$ cat src/rtl/traffic_pkg.sv
// traffic_pkg: shared types and constants for the traffic phase controller.
//   phase_t      - controller phases (RED, GREEN, YELLOW, FLASH)
//   LIGHT_*      - two-bit lamp codes driven on sw_traffic_lights
//   light_code() - lamp code shown for a timed phase
package traffic_pkg;

  typedef enum logic [1:0] {
    ST_RED    = 2'd0,
    ST_GREEN  = 2'd1,
    ST_YELLOW = 2'd2,
    ST_FLASH  = 2'd3
  } phase_t;

  localparam logic [1:0] LIGHT_OFF    = 2'b00;
  localparam logic [1:0] LIGHT_RED    = 2'b01;
  localparam logic [1:0] LIGHT_GREEN  = 2'b10;
  localparam logic [1:0] LIGHT_YELLOW = 2'b11;

  // FLASH has no fixed code (it toggles); callers handle it separately.
  function automatic logic [1:0] light_code(input phase_t p);
    case (p)
      ST_RED:    light_code = LIGHT_RED;
      ST_GREEN:  light_code = LIGHT_GREEN;
      ST_YELLOW: light_code = LIGHT_YELLOW;
      default:   light_code = LIGHT_YELLOW;
    endcase
  endfunction

endpackage

$ cat src/rtl/btn_req_latch.sv
// btn_req_latch: pedestrian button rising-edge detector with request latch.
//   clk     - clock
//   reset   - synchronous active-high reset (clears history and request)
//   btn     - button level, synchronous to clk
//   clr     - clears the request; wins over a coincident rising edge
//   pending - latched request
module btn_req_latch (
  input  logic clk,
  input  logic reset,
  input  logic btn,
  input  logic clr,
  output logic pending
);

  logic btn_prev;

  always_ff @(posedge clk) begin
    if (reset) begin
      btn_prev <= 1'b0;
      pending  <= 1'b0;
    end else begin
      btn_prev <= btn;
      if (clr)
        pending <= 1'b0;
      else if (btn && !btn_prev)
        pending <= 1'b1;
    end
  end

endmodule

$ cat src/rtl/traffic_phase_ctrl.sv
// traffic_phase_ctrl: RED->GREEN->YELLOW traffic light sequencer with
// pedestrian early-exit from GREEN and a flashing-yellow fault mode.
//   clk               - clock
//   reset             - synchronous active-high reset
//   roll              - tick enable; phase timing advances only when 1
//   btn               - pedestrian button level
//   flash             - requests flashing-yellow mode (acted on at a roll)
//   sw_traffic_lights - lamp code (01 red, 10 green, 11 yellow, 00 off)
//   walk              - pedestrian walk indication
//   ped_pending       - latched pedestrian request not yet served
//   phase_remaining   - ticks left in the current phase (0 in FLASH)
// All outputs are registered and computed from the next state so they
// change on the same edge as the state/counter.
module traffic_phase_ctrl
  import traffic_pkg::*;
#(
  parameter int TIME_W    = 5,
  parameter int RED_T     = 11,
  parameter int GREEN_T   = 10,
  parameter int YELLOW_T  = 3,
  parameter int MIN_GREEN = 4,
  parameter int WALK_T    = 8
) (
  input  logic              clk,
  input  logic              reset,
  input  logic              roll,
  input  logic              btn,
  input  logic              flash,
  output logic [1:0]        sw_traffic_lights,
  output logic              walk,
  output logic              ped_pending,
  output logic [TIME_W-1:0] phase_remaining
);

  localparam int MAX_T = (1 << TIME_W) - 1;

  if (RED_T < 1 || GREEN_T < 1 || YELLOW_T < 1 || MIN_GREEN < 1 ||
      RED_T > MAX_T || GREEN_T > MAX_T || YELLOW_T > MAX_T ||
      MIN_GREEN > MAX_T || WALK_T > MAX_T ||
      MIN_GREEN > GREEN_T || WALK_T > RED_T) begin : g_bad_params
    $error("traffic_phase_ctrl: illegal timing parameters");
  end

  localparam logic [TIME_W-1:0] ONE        = TIME_W'(1);
  localparam logic [TIME_W-1:0] RED_D      = TIME_W'(RED_T);
  localparam logic [TIME_W-1:0] GREEN_D    = TIME_W'(GREEN_T);
  localparam logic [TIME_W-1:0] YELLOW_D   = TIME_W'(YELLOW_T);
  localparam logic [TIME_W-1:0] RED_LAST   = TIME_W'(RED_T - 1);
  localparam logic [TIME_W-1:0] GREEN_LAST = TIME_W'(GREEN_T - 1);
  localparam logic [TIME_W-1:0] YEL_LAST   = TIME_W'(YELLOW_T - 1);
  localparam logic [TIME_W-1:0] MIN_LAST   = TIME_W'(MIN_GREEN - 1);
  localparam logic [TIME_W-1:0] WALK_LIM   = TIME_W'(WALK_T);

  phase_t            state, state_next;
  logic [TIME_W-1:0] cnt, cnt_next;
  logic [1:0]        lights_next;
  logic              walk_next;
  logic [TIME_W-1:0] remaining_next;
  logic              clr;

  // Request is served when RED is entered (from YELLOW or FLASH).
  assign clr = roll && (state_next == ST_RED) && (state != ST_RED);

  btn_req_latch u_btn_req_latch (
    .clk     (clk),
    .reset   (reset),
    .btn     (btn),
    .clr     (clr),
    .pending (ped_pending)
  );

  always_ff @(posedge clk) begin
    if (reset) begin
      state             <= ST_RED;
      cnt               <= '0;
      sw_traffic_lights <= LIGHT_RED;
      walk              <= (WALK_T > 0);
      phase_remaining   <= RED_D;
    end else begin
      state             <= state_next;
      cnt               <= cnt_next;
      sw_traffic_lights <= lights_next;
      walk              <= walk_next;
      phase_remaining   <= remaining_next;
    end
  end

  always_comb begin
    state_next     = state;
    cnt_next       = cnt;
    lights_next    = sw_traffic_lights;
    walk_next      = 1'b0;
    remaining_next = '0;

    if (roll) begin
      if (flash) begin
        // Fault mode overrides every other transition.
        cnt_next = '0;
        if (state == ST_FLASH) begin
          lights_next = (sw_traffic_lights == LIGHT_OFF) ? LIGHT_YELLOW : LIGHT_OFF;
        end else begin
          state_next  = ST_FLASH;
          lights_next = LIGHT_YELLOW;
        end
      end else begin
        case (state)
          ST_RED: begin
            if (cnt == RED_LAST) begin
              state_next = ST_GREEN;
              cnt_next   = '0;
            end else begin
              cnt_next = cnt + ONE;
            end
          end
          ST_GREEN: begin
            // Pedestrian early exit once minimum green has been served.
            if ((ped_pending && cnt >= MIN_LAST) || cnt == GREEN_LAST) begin
              state_next = ST_YELLOW;
              cnt_next   = '0;
            end else begin
              cnt_next = cnt + ONE;
            end
          end
          ST_YELLOW: begin
            if (cnt == YEL_LAST) begin
              state_next = ST_RED;
              cnt_next   = '0;
            end else begin
              cnt_next = cnt + ONE;
            end
          end
          default: begin
            state_next = ST_RED;
            cnt_next   = '0;
          end
        endcase
      end
    end

    if (state_next != ST_FLASH)
      lights_next = light_code(state_next);

    walk_next = (state_next == ST_RED) && (cnt_next < WALK_LIM);

    case (state_next)
      ST_RED:    remaining_next = RED_D - cnt_next;
      ST_GREEN:  remaining_next = GREEN_D - cnt_next;
      ST_YELLOW: remaining_next = YELLOW_D - cnt_next;
      default:   remaining_next = '0;
    endcase
  end

endmodule

$ cat config.mk
export PLATFORM = asap7
export DESIGN_NAME = traffic_phase_ctrl
export DESIGN_NICKNAME = d
export VERILOG_FILES = /design/src/rtl/traffic_pkg.sv /design/src/rtl/btn_req_latch.sv /design/src/rtl/traffic_phase_ctrl.sv
export SDC_FILE = /design/constraint.sdc
export NUM_CORES = 1
export LEC_CHECK = 0
export BUFFER_PORTS_ARGS = -buffer_cell BUFx2_ASAP7_75t_R
export CAP_MARGIN = 20
export CORE_MARGIN = 0.5
export CORE_UTILIZATION = 45
export CORNER = BC
export DETAILED_ROUTE_END_ITERATION = 12
export GPL_ROUTABILITY_DRIVEN = 0
export PLACE_DENSITY = 0.66
export SYNTH_ARGS = -nofsm -noshare
export SYNTH_HDL_FRONTEND = slang
export SYNTH_SLANG_ARGS = --single-unit
$ cat constraint.sdc
# times in ps, capacitances in fF
create_clock -name clk -period 290 [get_ports clk]
set_clock_uncertainty 10 [all_clocks]
set_input_delay 58 -clock clk [delete_from_list [all_inputs] [get_ports clk]]
set_output_delay 58 -clock clk [all_outputs]
set_load 0.5 [all_outputs]
After elaboration in Yosys (flattened, before gate mapping)
Cells that the tools add are included.
- register bits after elaboration: 17
- input bits: 5
- output and inout port bits: 9
- logic and storage cells: 57
- $add $sub $neg: 4
- order comparisons: 2
- equal/unequal tests: 9
- multiplexer cells: 20
- reductions and logical operators: 15
- operators with widths (kind ; number):
    $pmux 5 s3 ; 2
    $mux 5 ; 5
    $mux 2 ; 11
    $eq 5x4->1 const B ; 2
    $sub 4x5->5 const A ; 2
    $eq 2x2->1 const B ; 3
    $logic_not 2->1 ; 3
    $pmux 2 s3 ; 1
    $reduce_bool 2->1 ; 3
    $add 5x1->5 const B ; 1
    $eq 5x2->1 const B ; 1
    $ge 5x2->1 const B ; 1
    $logic_and 1x1->1 ; 5
    $lt 5x4->1 const B ; 1
    $sub 2x5->5 const A ; 1
    $eq 2x1->1 const B ; 2
    $pmux 2 s2 ; 1
    $ne 2x2->1 const B ; 1
    $reduce_and 2->1 ; 1
    $reduce_or 2->1 ; 1
    $logic_not 1->1 ; 1
    $logic_or 1x1->1 ; 1

Depth between registers and ports, before layout
Gate-level depths: netlist of the first run.
- depth in word-level cells: 11
- gate-level depth with buffers: 11
- depth with buffers taken out: 9

Cells and area by module
A second synthesis of the first run with hierarchy kept.
- cells, all modules: 141
- area total of the unflattened synthesis: 16.738 µm²
- by module, submodules not included (module ; times used ; cells an instance ; area each (µm²) ; sequential area each (µm²)):
    traffic_phase_ctrl ; 1 ; 133 ; 15.717 ; 4.374
    btn_req_latch ; 1 ; 8 ; 1.021 ; 0.583

Worst setup path before layout of the first run
No wires, ideal clock.
- kind: register -> register
- start point: register cnt[0]
- end point: register phase_remaining[3]
- library setup time: 15.3 ps
- arrival: 246.5 ps
- data required time: 264.7 ps
- slack: 18.2 ps
- cell stages (with the launch flop): 11
- buffers on the path: 2
- clock period less this slack: 271.8 ps
- path through: DFFHQNx1 -> BUFx6f -> OA211x2 -> OA211x2 -> OAI21x1 -> AO21x2 -> OA211x2 -> BUFx6f -> FAx1 -> INVx1 -> AO221x1
- word-level cells in the longest chain between the ends: 9
- elaborated cells between the ends (all ways): 26
- classes of those cells: add/sub (4); order compare (1); eq/ne (5); mux (13); reduce/logical (3)
- RTL lines (what ; line ; text):
    start, declared ; traffic_phase_ctrl.sv:55 ; logic [TIME_W-1:0] cnt, cnt_next;
    start signal, assigned ; traffic_phase_ctrl.sv:81 ; cnt <= cnt_next;
    $ge 5x2->1 ; traffic_phase_ctrl.sv:117 ; if ((ped_pending && cnt >= MIN_LAST) || cnt == GREEN_LAST) begin
    $logic_and 1x1->1 ; traffic_phase_ctrl.sv:117 ;
    $logic_or 1x1->1 ; traffic_phase_ctrl.sv:117 ;
    $mux 5 / $mux 2 (equally long branches) ; traffic_phase_ctrl.sv:117 ;
    $pmux 5 s3 / $pmux 2 s3 (equally long branches) ; traffic_phase_ctrl.sv:106 ; case (state)
    $mux 5 / $mux 2 (equally long branches) ; traffic_phase_ctrl.sv:96 ; if (flash) begin
    $mux 5 / $mux 2 (equally long branches) ; traffic_phase_ctrl.sv:95 ; if (roll) begin
    $sub 2x5->5 (tied with other cells) ; traffic_phase_ctrl.sv:148 ; ST_YELLOW: remaining_next = YELLOW_D - cnt_next;
    $pmux 5 s3 * ; traffic_phase_ctrl.sv:145 ; case (state_next)
    end signal, assigned ; traffic_phase_ctrl.sv:84 ; phase_remaining <= remaining_next;
    end, declared ; traffic_phase_ctrl.sv:32 ; output logic [TIME_W-1:0] phase_remaining
Mark *: on every way between the ends. The rest lies on a longest branch, timed or not.
A chain may end at the register's enable or synchronous reset.

Final worst setup path of the first run
- start point: register cnt[1]
- end point: register phase_remaining[3]
Same word-level chain as after synthesis.

==> results of run 1 <==
-- kinds of logic after synthesis --
| family | Yosys count | share of synthesized area |
|---|---|---|
| AOI/OAI and AO/OA | 40 | 0.295 |
| xor gates and xnor gates | 1 | 0.0106 |
| adders and majority gates | 1 | 0.0124 |
| buffers and inverters | 30 | 0.106 |
| DFF | 17 | 0.302 |
| and+or+nand+nor | 50 | 0.274 |
-- path summary, 6_finish.rpt --
kind | from | end | slack, ps | depth (start not counted)
max | cnt[1] | phase_remaining[3] | 22 | 9
min | btn | u_btn_req_latch.btn_prev | 26 | 2
max reg2reg | cnt[1] | phase_remaining[3] | 22 | 9
min reg2reg | u_btn_req_latch.btn_prev | u_btn_req_latch.pending | 37 | 2
-- layer usage --
layer / global-route usage / vias up
M1: - / 500
M2: 0.168 / 632
M3: 0.163 / 38
M4: 0.0169 / 10
M5: 0.0296 / 0
M6: 0 / 0
M7: 0 / -
-- sequential cells by signal, summed over array words and instances, names as in the netlist --
| register | flops |
|---|---|
| cnt | 5 |
| phase_remaining | 5 |
| state | 2 |
| sw_traffic_lights | 2 |
| u_btn_req_latch.btn_prev | 1 |
| u_btn_req_latch.pending | 1 |
| walk | 1 |
-- worst register-to-register path, delay by kind of cell (launching register included) --
kind            cells  stage delay (ps)
simple gates        2               35
buf+inv             2               30
compound gates      4               91
flops               1               60
fa+ha+maj           1               35
-- cells in the mapped netlist, drive strengths merged (2+ instances only) --
cell / n / area share
AO221: 4 / 0.035
OR4: 3 / 0.019
AOI211: 2 / 0.021
AO21: 8 / 0.043
AND3: 4 / 0.021
OR2: 4 / 0.021
NOR2: 8 / 0.043
INV: 23 / 0.062
AND2: 6 / 0.032
BUF: 7 / 0.044
OA21: 8 / 0.050
OR3: 11 / 0.059
OAI21: 4 / 0.028
OA211: 9 / 0.064
DFFHQN: 17 / 0.30
NAND2: 12 / 0.064
-- final cells by class --
cell class                 count  share of cell area
multi-input combinational     92               0.521
inverter                      23              0.0547
timing repair buffer          18              0.0742
sequential                    17               0.266
clock buffer                   4              0.0156
tap                           44              0.0687
-- power by group through the flow --
stage | sequential [mW] | combinational [mW] | clock, mW
2_1_floorplan | 0.102 | 0.0409 | 0
3_3_place_gp | 0.103 | 0.0496 | 0
3_5_place_dp | 0.103 | 0.0497 | 0
4_1_cts | 0.0992 | 0.0497 | 0.0476
5_1_grt | 0.0995 | 0.0520 | 0.0500
6_report | 0.0992 | 0.0496 | 0.0470
==> summary.md, run 1 <==
| Metric | Value |
|---|---|
| Multi-input logic area | `9.72 µm²` |
| Die Area | `49.6 µm²` |
| Ports | `14` |
| Dpl hpwl | `~220 µm` |
| Crit share post-route | `0.925` |
| Synth Net Count | `145` |
| Clock latency on the worst-skew pair | `33 ps` |
| ANT cells | `0` |
| Crit path kind | `register to register` |
| Clock network power share | `0.240` |
| Commonest non-fill, non-tap cell in the layout | `INVx1` |
| Sw power | `between 0.05 and 0.06 mW` |
| Final hold slack | `25.6 ps` |
| First-pass iteration count of the detailed router | `4` |
| Total Neg Setup Slack | `0 ps` |
| Register area | `4.96 µm²` |
| Setup ws final | `~22 ps` |
| Crit-path cells | `OA211x2 > OA211x2 > OAI21x1 > BUFx3 > NAND2x1 > OR2x2 > FAx1 > INVx1 > AO221x1` |
| FFs w/ async S/R, synth | `0` |
| Post-CTS Setup Bufs | `0` |
| Internal power | `roughly 0.14 mW` |
| Tightest Pin Transition | `roughly 56 ps` |
| RSZ-0062 raised after global routing | `no` |
| Final wirelength | `274 µm` |
| Max Cap Viol | `0` |
| I/O Buffers | `13` |
| Fillers | `191` |
| Minimum clock period | `268 ps` |
| Non-filler cells, final | `198` |
| Core Box Area | `35.6 µm²` |
| DR iter-0 viols | `35` |
| Final nets | `between 150 and 200` |
| Crit path DAT | `284 ps` |
| CTS tree | `built` |
| Slowest cell on the critical path | `DFFHQNx1` |
| M2 Wirelength | `112 µm` |
| Leak | `11.1 nW` |
| Crit-path max FO | `10` |
| Slew Limit Fails | `0` |
| Area growth from synthesis to layout | `13.6%` |
| Dpl cell area | `18.4 µm²` |
| Worst path bufs/invs | `2` |
| Worst slew margin | `0.824` |
| Dpl ws | `23.4 ps` |
| CP endpoint kind | `register` |
| Post-synthesis sequential area ratio | `0.302` |
| WL M3 | `141 µm` |
| Hold Path Class | `input port to register` |
| Fmax | `~3700 MHz` |
| Design Power | `0.196 mW` |
| Status | `finished, final reports clean` |
| First-pass GRT wire length | `477 µm` |
| Pwr per Cell Area | `10500 nW/µm²` |
| CTS buffer count | `3` |
| CTS HTree Levels | `1` |
| M4 WL | `13 µm` |
| Pin count of the biggest net entering global routing | `14` |
| Root Buffer | `BUFx2` |
| Hold Fails Final Rpt | `0` |
| Max Root-Sink Buffers | `2` |
| Die width | `7.04 µm` |
| Final Core Density | `0.524` |
| Drt drc | `0` |
| Total Routing Usage GR | `0.0776` |
| # placed instances | `just under 200` |
| Post-Syn Instances | `139` |
| Post-synth cell types | `28` |
| PostCTS Resize Cnt | `0` |
| Yosys reg bits | `17` |
| Synth Area per Inst | `0.118 µm²` |
| Vias in the first global route | `1088` |
| Via count | `between 1000 and 1500` |
| Post-CTS Hold Buffers | `0` |
| Switch share | `0.302` |
| Initial Utilization | `0.462` |
| Worst path required time | `306 ps` |
| Vias per inst | `5.96` |
| Commonest non-fill, non-tap cells in the layout | `INVx1, BUFx2, DFFHQNx1` |
| DR top layer | `M5` |
| Yosys warning count | `1` |
| Reg power frac | `0.506` |
| Count of final setup violators | `0` |
| Startpoint Class | `register` |
| Synth Flop Type | `DFFHQNx1` |
| Total congestion overflow | `0` |
| Vert. Die Dim | `7.04 µm` |
| Worst vdd ir | `between 2000 and 2500 µV` |
| Clock-pin slew of the registers on the worst-case setup and hold paths | `23 ps` |
| Crit-path most repeated cell | `OA211x2` |
| Slowest stage delay, CP | `around 60 ps` |
| Drt wl/cell | `1.38 µm` |
| Post-route cell area | `~19 µm²` |
| # clock sinks | `17` |
| Comb pwr share | `0.253` |
| Share of layout cells above drive strength 1 | `0.351` |
| Remaining antenna violation count | `0` |
| Synth Cell Area | `between 15 and 20 µm²` |
| Std-Cell Rows | `22` |
| Cell family with most CP delay | `compound AO/OA/AOI/OAI gates` |
(Power assumes the default switching activity.)
==> run 2: changes to the inputs <==
--- a/config.mk
+++ b/config.mk
@@ -12,7 +12,7 @@
 export CORNER = BC
 export DETAILED_ROUTE_END_ITERATION = 12
 export GPL_ROUTABILITY_DRIVEN = 0
-export PLACE_DENSITY = 0.66
+export PLACE_DENSITY = 0.76
 export SYNTH_ARGS = -nofsm -noshare
 export SYNTH_HDL_FRONTEND = slang
 export SYNTH_SLANG_ARGS = --single-unit
==> summary.md, run 2 (synthesis results as in run 1) <==
| Metric | Value |
|---|---|
| Status | `finished, final reports clean` |
| M4 WL | `~22 µm` |
| # clock sinks | `17` |
| Via count | `1185` |
| RSZ-0062 raised after global routing | `no` |
| Fmax | `3800 MHz` |
| I/O Buffers | `13` |
| Root Buffer | `BUFx2` |
| Clock latency on the worst-skew pair | `34 ps` |
| Max Cap Viol | `0` |
| Vias in the first global route | `1116` |
| Drt drc | `0` |
| Crit path kind | `register to register` |
| WHS Path Cells | `2` |
| Remaining antenna violation count | `0` |
| DR iter-0 viols | `38` |
| Worst R2R Path Depth | `8` |
| ANT cells | `0` |
| Commonest non-fill, non-tap cells in the layout | `INVx1, DFFHQNx1, BUFx2` |
| Tightest Pin Transition | `~55 ps` |
| Post-CTS Setup Bufs | `0` |
| Vias per inst | `around 6.0` |
| Std-Cell Rows | `22` |
| Design Power | `0.216 mW` |
| Worst slew margin | `0.828` |
| Worst r2r src | `cnt[0]` |
| Initial Utilization | `0.462` |
| Crit path DAT | `between 200 and 300 ps` |
| WL M3 | `approximately 150 µm` |
| Leak | `11.5 nW` |
| Fillers | `194` |
| Share of layout cells above drive strength 1 | `0.355` |
| CTS tree | `built` |
| Die width | `7.04 µm` |
| Reg2reg end | `phase_remaining[3]` |
| Dpl ws | `about 25 ps` |
| First-pass GRT wire length | `around 480 µm` |
| Area growth from synthesis to layout | `15.1%` |
| Total Neg Setup Slack | `0 ps` |
| CTS buffer count | `3` |
| Max Root-Sink Buffers | `2` |
| Clock-pin slew of the registers on the worst-case setup and hold paths | `24 ps` |
| Startpoint Class | `register` |
| Minimum clock period | `263 ps` |
| PostCTS Resize Cnt | `0` |
| Worst vdd ir | `3180 µV` |
| Slew Limit Fails | `0` |
| Total Routing Usage GR | `0.0770` |
| Commonest non-fill, non-tap cell in the layout | `INVx1` |
| CTS HTree Levels | `1` |
| Total congestion overflow | `0` |
| Count of final setup violators | `0` |
| Worst path required time | `307 ps` |
| Dpl hpwl | `228 µm` |
| Die Area | `just under 50 µm²` |
| Hold EP | `u_btn_req_latch.btn_prev` |
| Post-CTS Hold Buffers | `0` |
| Final nets | `162` |
| Core Box Area | `35.6 µm²` |
| HP Start | `btn` |
| M2 Wirelength | `between 100 and 150 µm` |
| Crit-path max FO | `9` |
| Drt wl/cell | `1.42 µm` |
| Final wirelength | `283 µm` |
| Pwr per Cell Area | `11400 nW/µm²` |
| Ports | `14` |
| CP endpoint kind | `register` |
| Hold Fails Final Rpt | `0` |
| Worst reg2reg setup slack | `roughly 27 ps` |
| First-pass iteration count of the detailed router | `3` |
| Vert. Die Dim | `7.04 µm` |
| Hold Path Class | `input port to register` |
| Crit share post-route | `0.908` |
| Setup ws final | `between 20 and 30 ps` |
| Pin count of the biggest net entering global routing | `14` |
| Largest registers | `cnt (5), phase_remaining (5)` |
run 2: worst max-delay path by stage:
stage	startpoint	end	slack, ps
after floorplan	cnt[0]	phase_remaining[3]	18
after global placement	cnt[0]	phase_remaining[3]	29
after detailed placement	cnt[2]	phase_remaining[3]	25
after CTS	cnt[0]	phase_remaining[3]	27
after global routing	cnt[0]	phase_remaining[3]	17
final	cnt[0]	phase_remaining[3]	27
run 2: where the power goes:
group	total [mW]	leakage (nW)	switching (mW)	internal, mW
clock network	0.0677	0.359	0.0304	0.0373
registers	0.0998	2.63	0.00510	0.0947
logic	0.0488	8.52	0.0257	0.0232
total	0.216	11.5	0.0612	0.155
run 2: through the flow:
| step | hold WS, ps | std cells | util | area (µm²) |
|---|---|---|---|---|
| floorplan | 34.3 | 139 | - | 16.4 |
| global route | 23.8 | 199 | 0.531 | 18.9 |
| finish | 24.8 | 199 | 0.531 | 18.9 |
| detailed placement | 36.5 | 195 | 0.518 | 18.5 |
| global placement | 37.6 | 195 | 0.518 | 18.5 |
| CTS | 24.8 | 199 | 0.531 | 18.9 |
run 2: routing by layer:
| layer | vias up | part of all wire | global-route usage |
|---|---|---|---|
| M1 | 501 | - | - |
| M2 | 614 | 0.38 | 0.170 |
| M3 | 62 | 0.52 | 0.159 |
| M4 | 8 | 0.078 | 0.0220 |
| M5 | 0 | 0.018 | 0.0224 |
| M6 | 0 | 0 | 0 |
| M7 | - | 0 | 0 |
run 2: final cells by class:
class / instances / area [µm²] / share of cell area
flip-flops and latches: 17 / 4.96 / 0.262
inverters: 23 / 1.02 / 0.0540
well taps: 44 / 1.28 / 0.0678
clock buffers: 4 / 0.452 / 0.0239
repair buffers: 19 / 1.47 / 0.0779
multi-input cells: 92 / 9.72 / 0.514
run 2: worst max-delay path, cell delays in order (launching register included):
cell	delay [ps]
DFFHQNx1	62
INVx2	17
OR4x1	33
AOI22x1	23
AO21x2	24
OA211x2	25
FAx1	30
INVx1	9
AO221x1	21
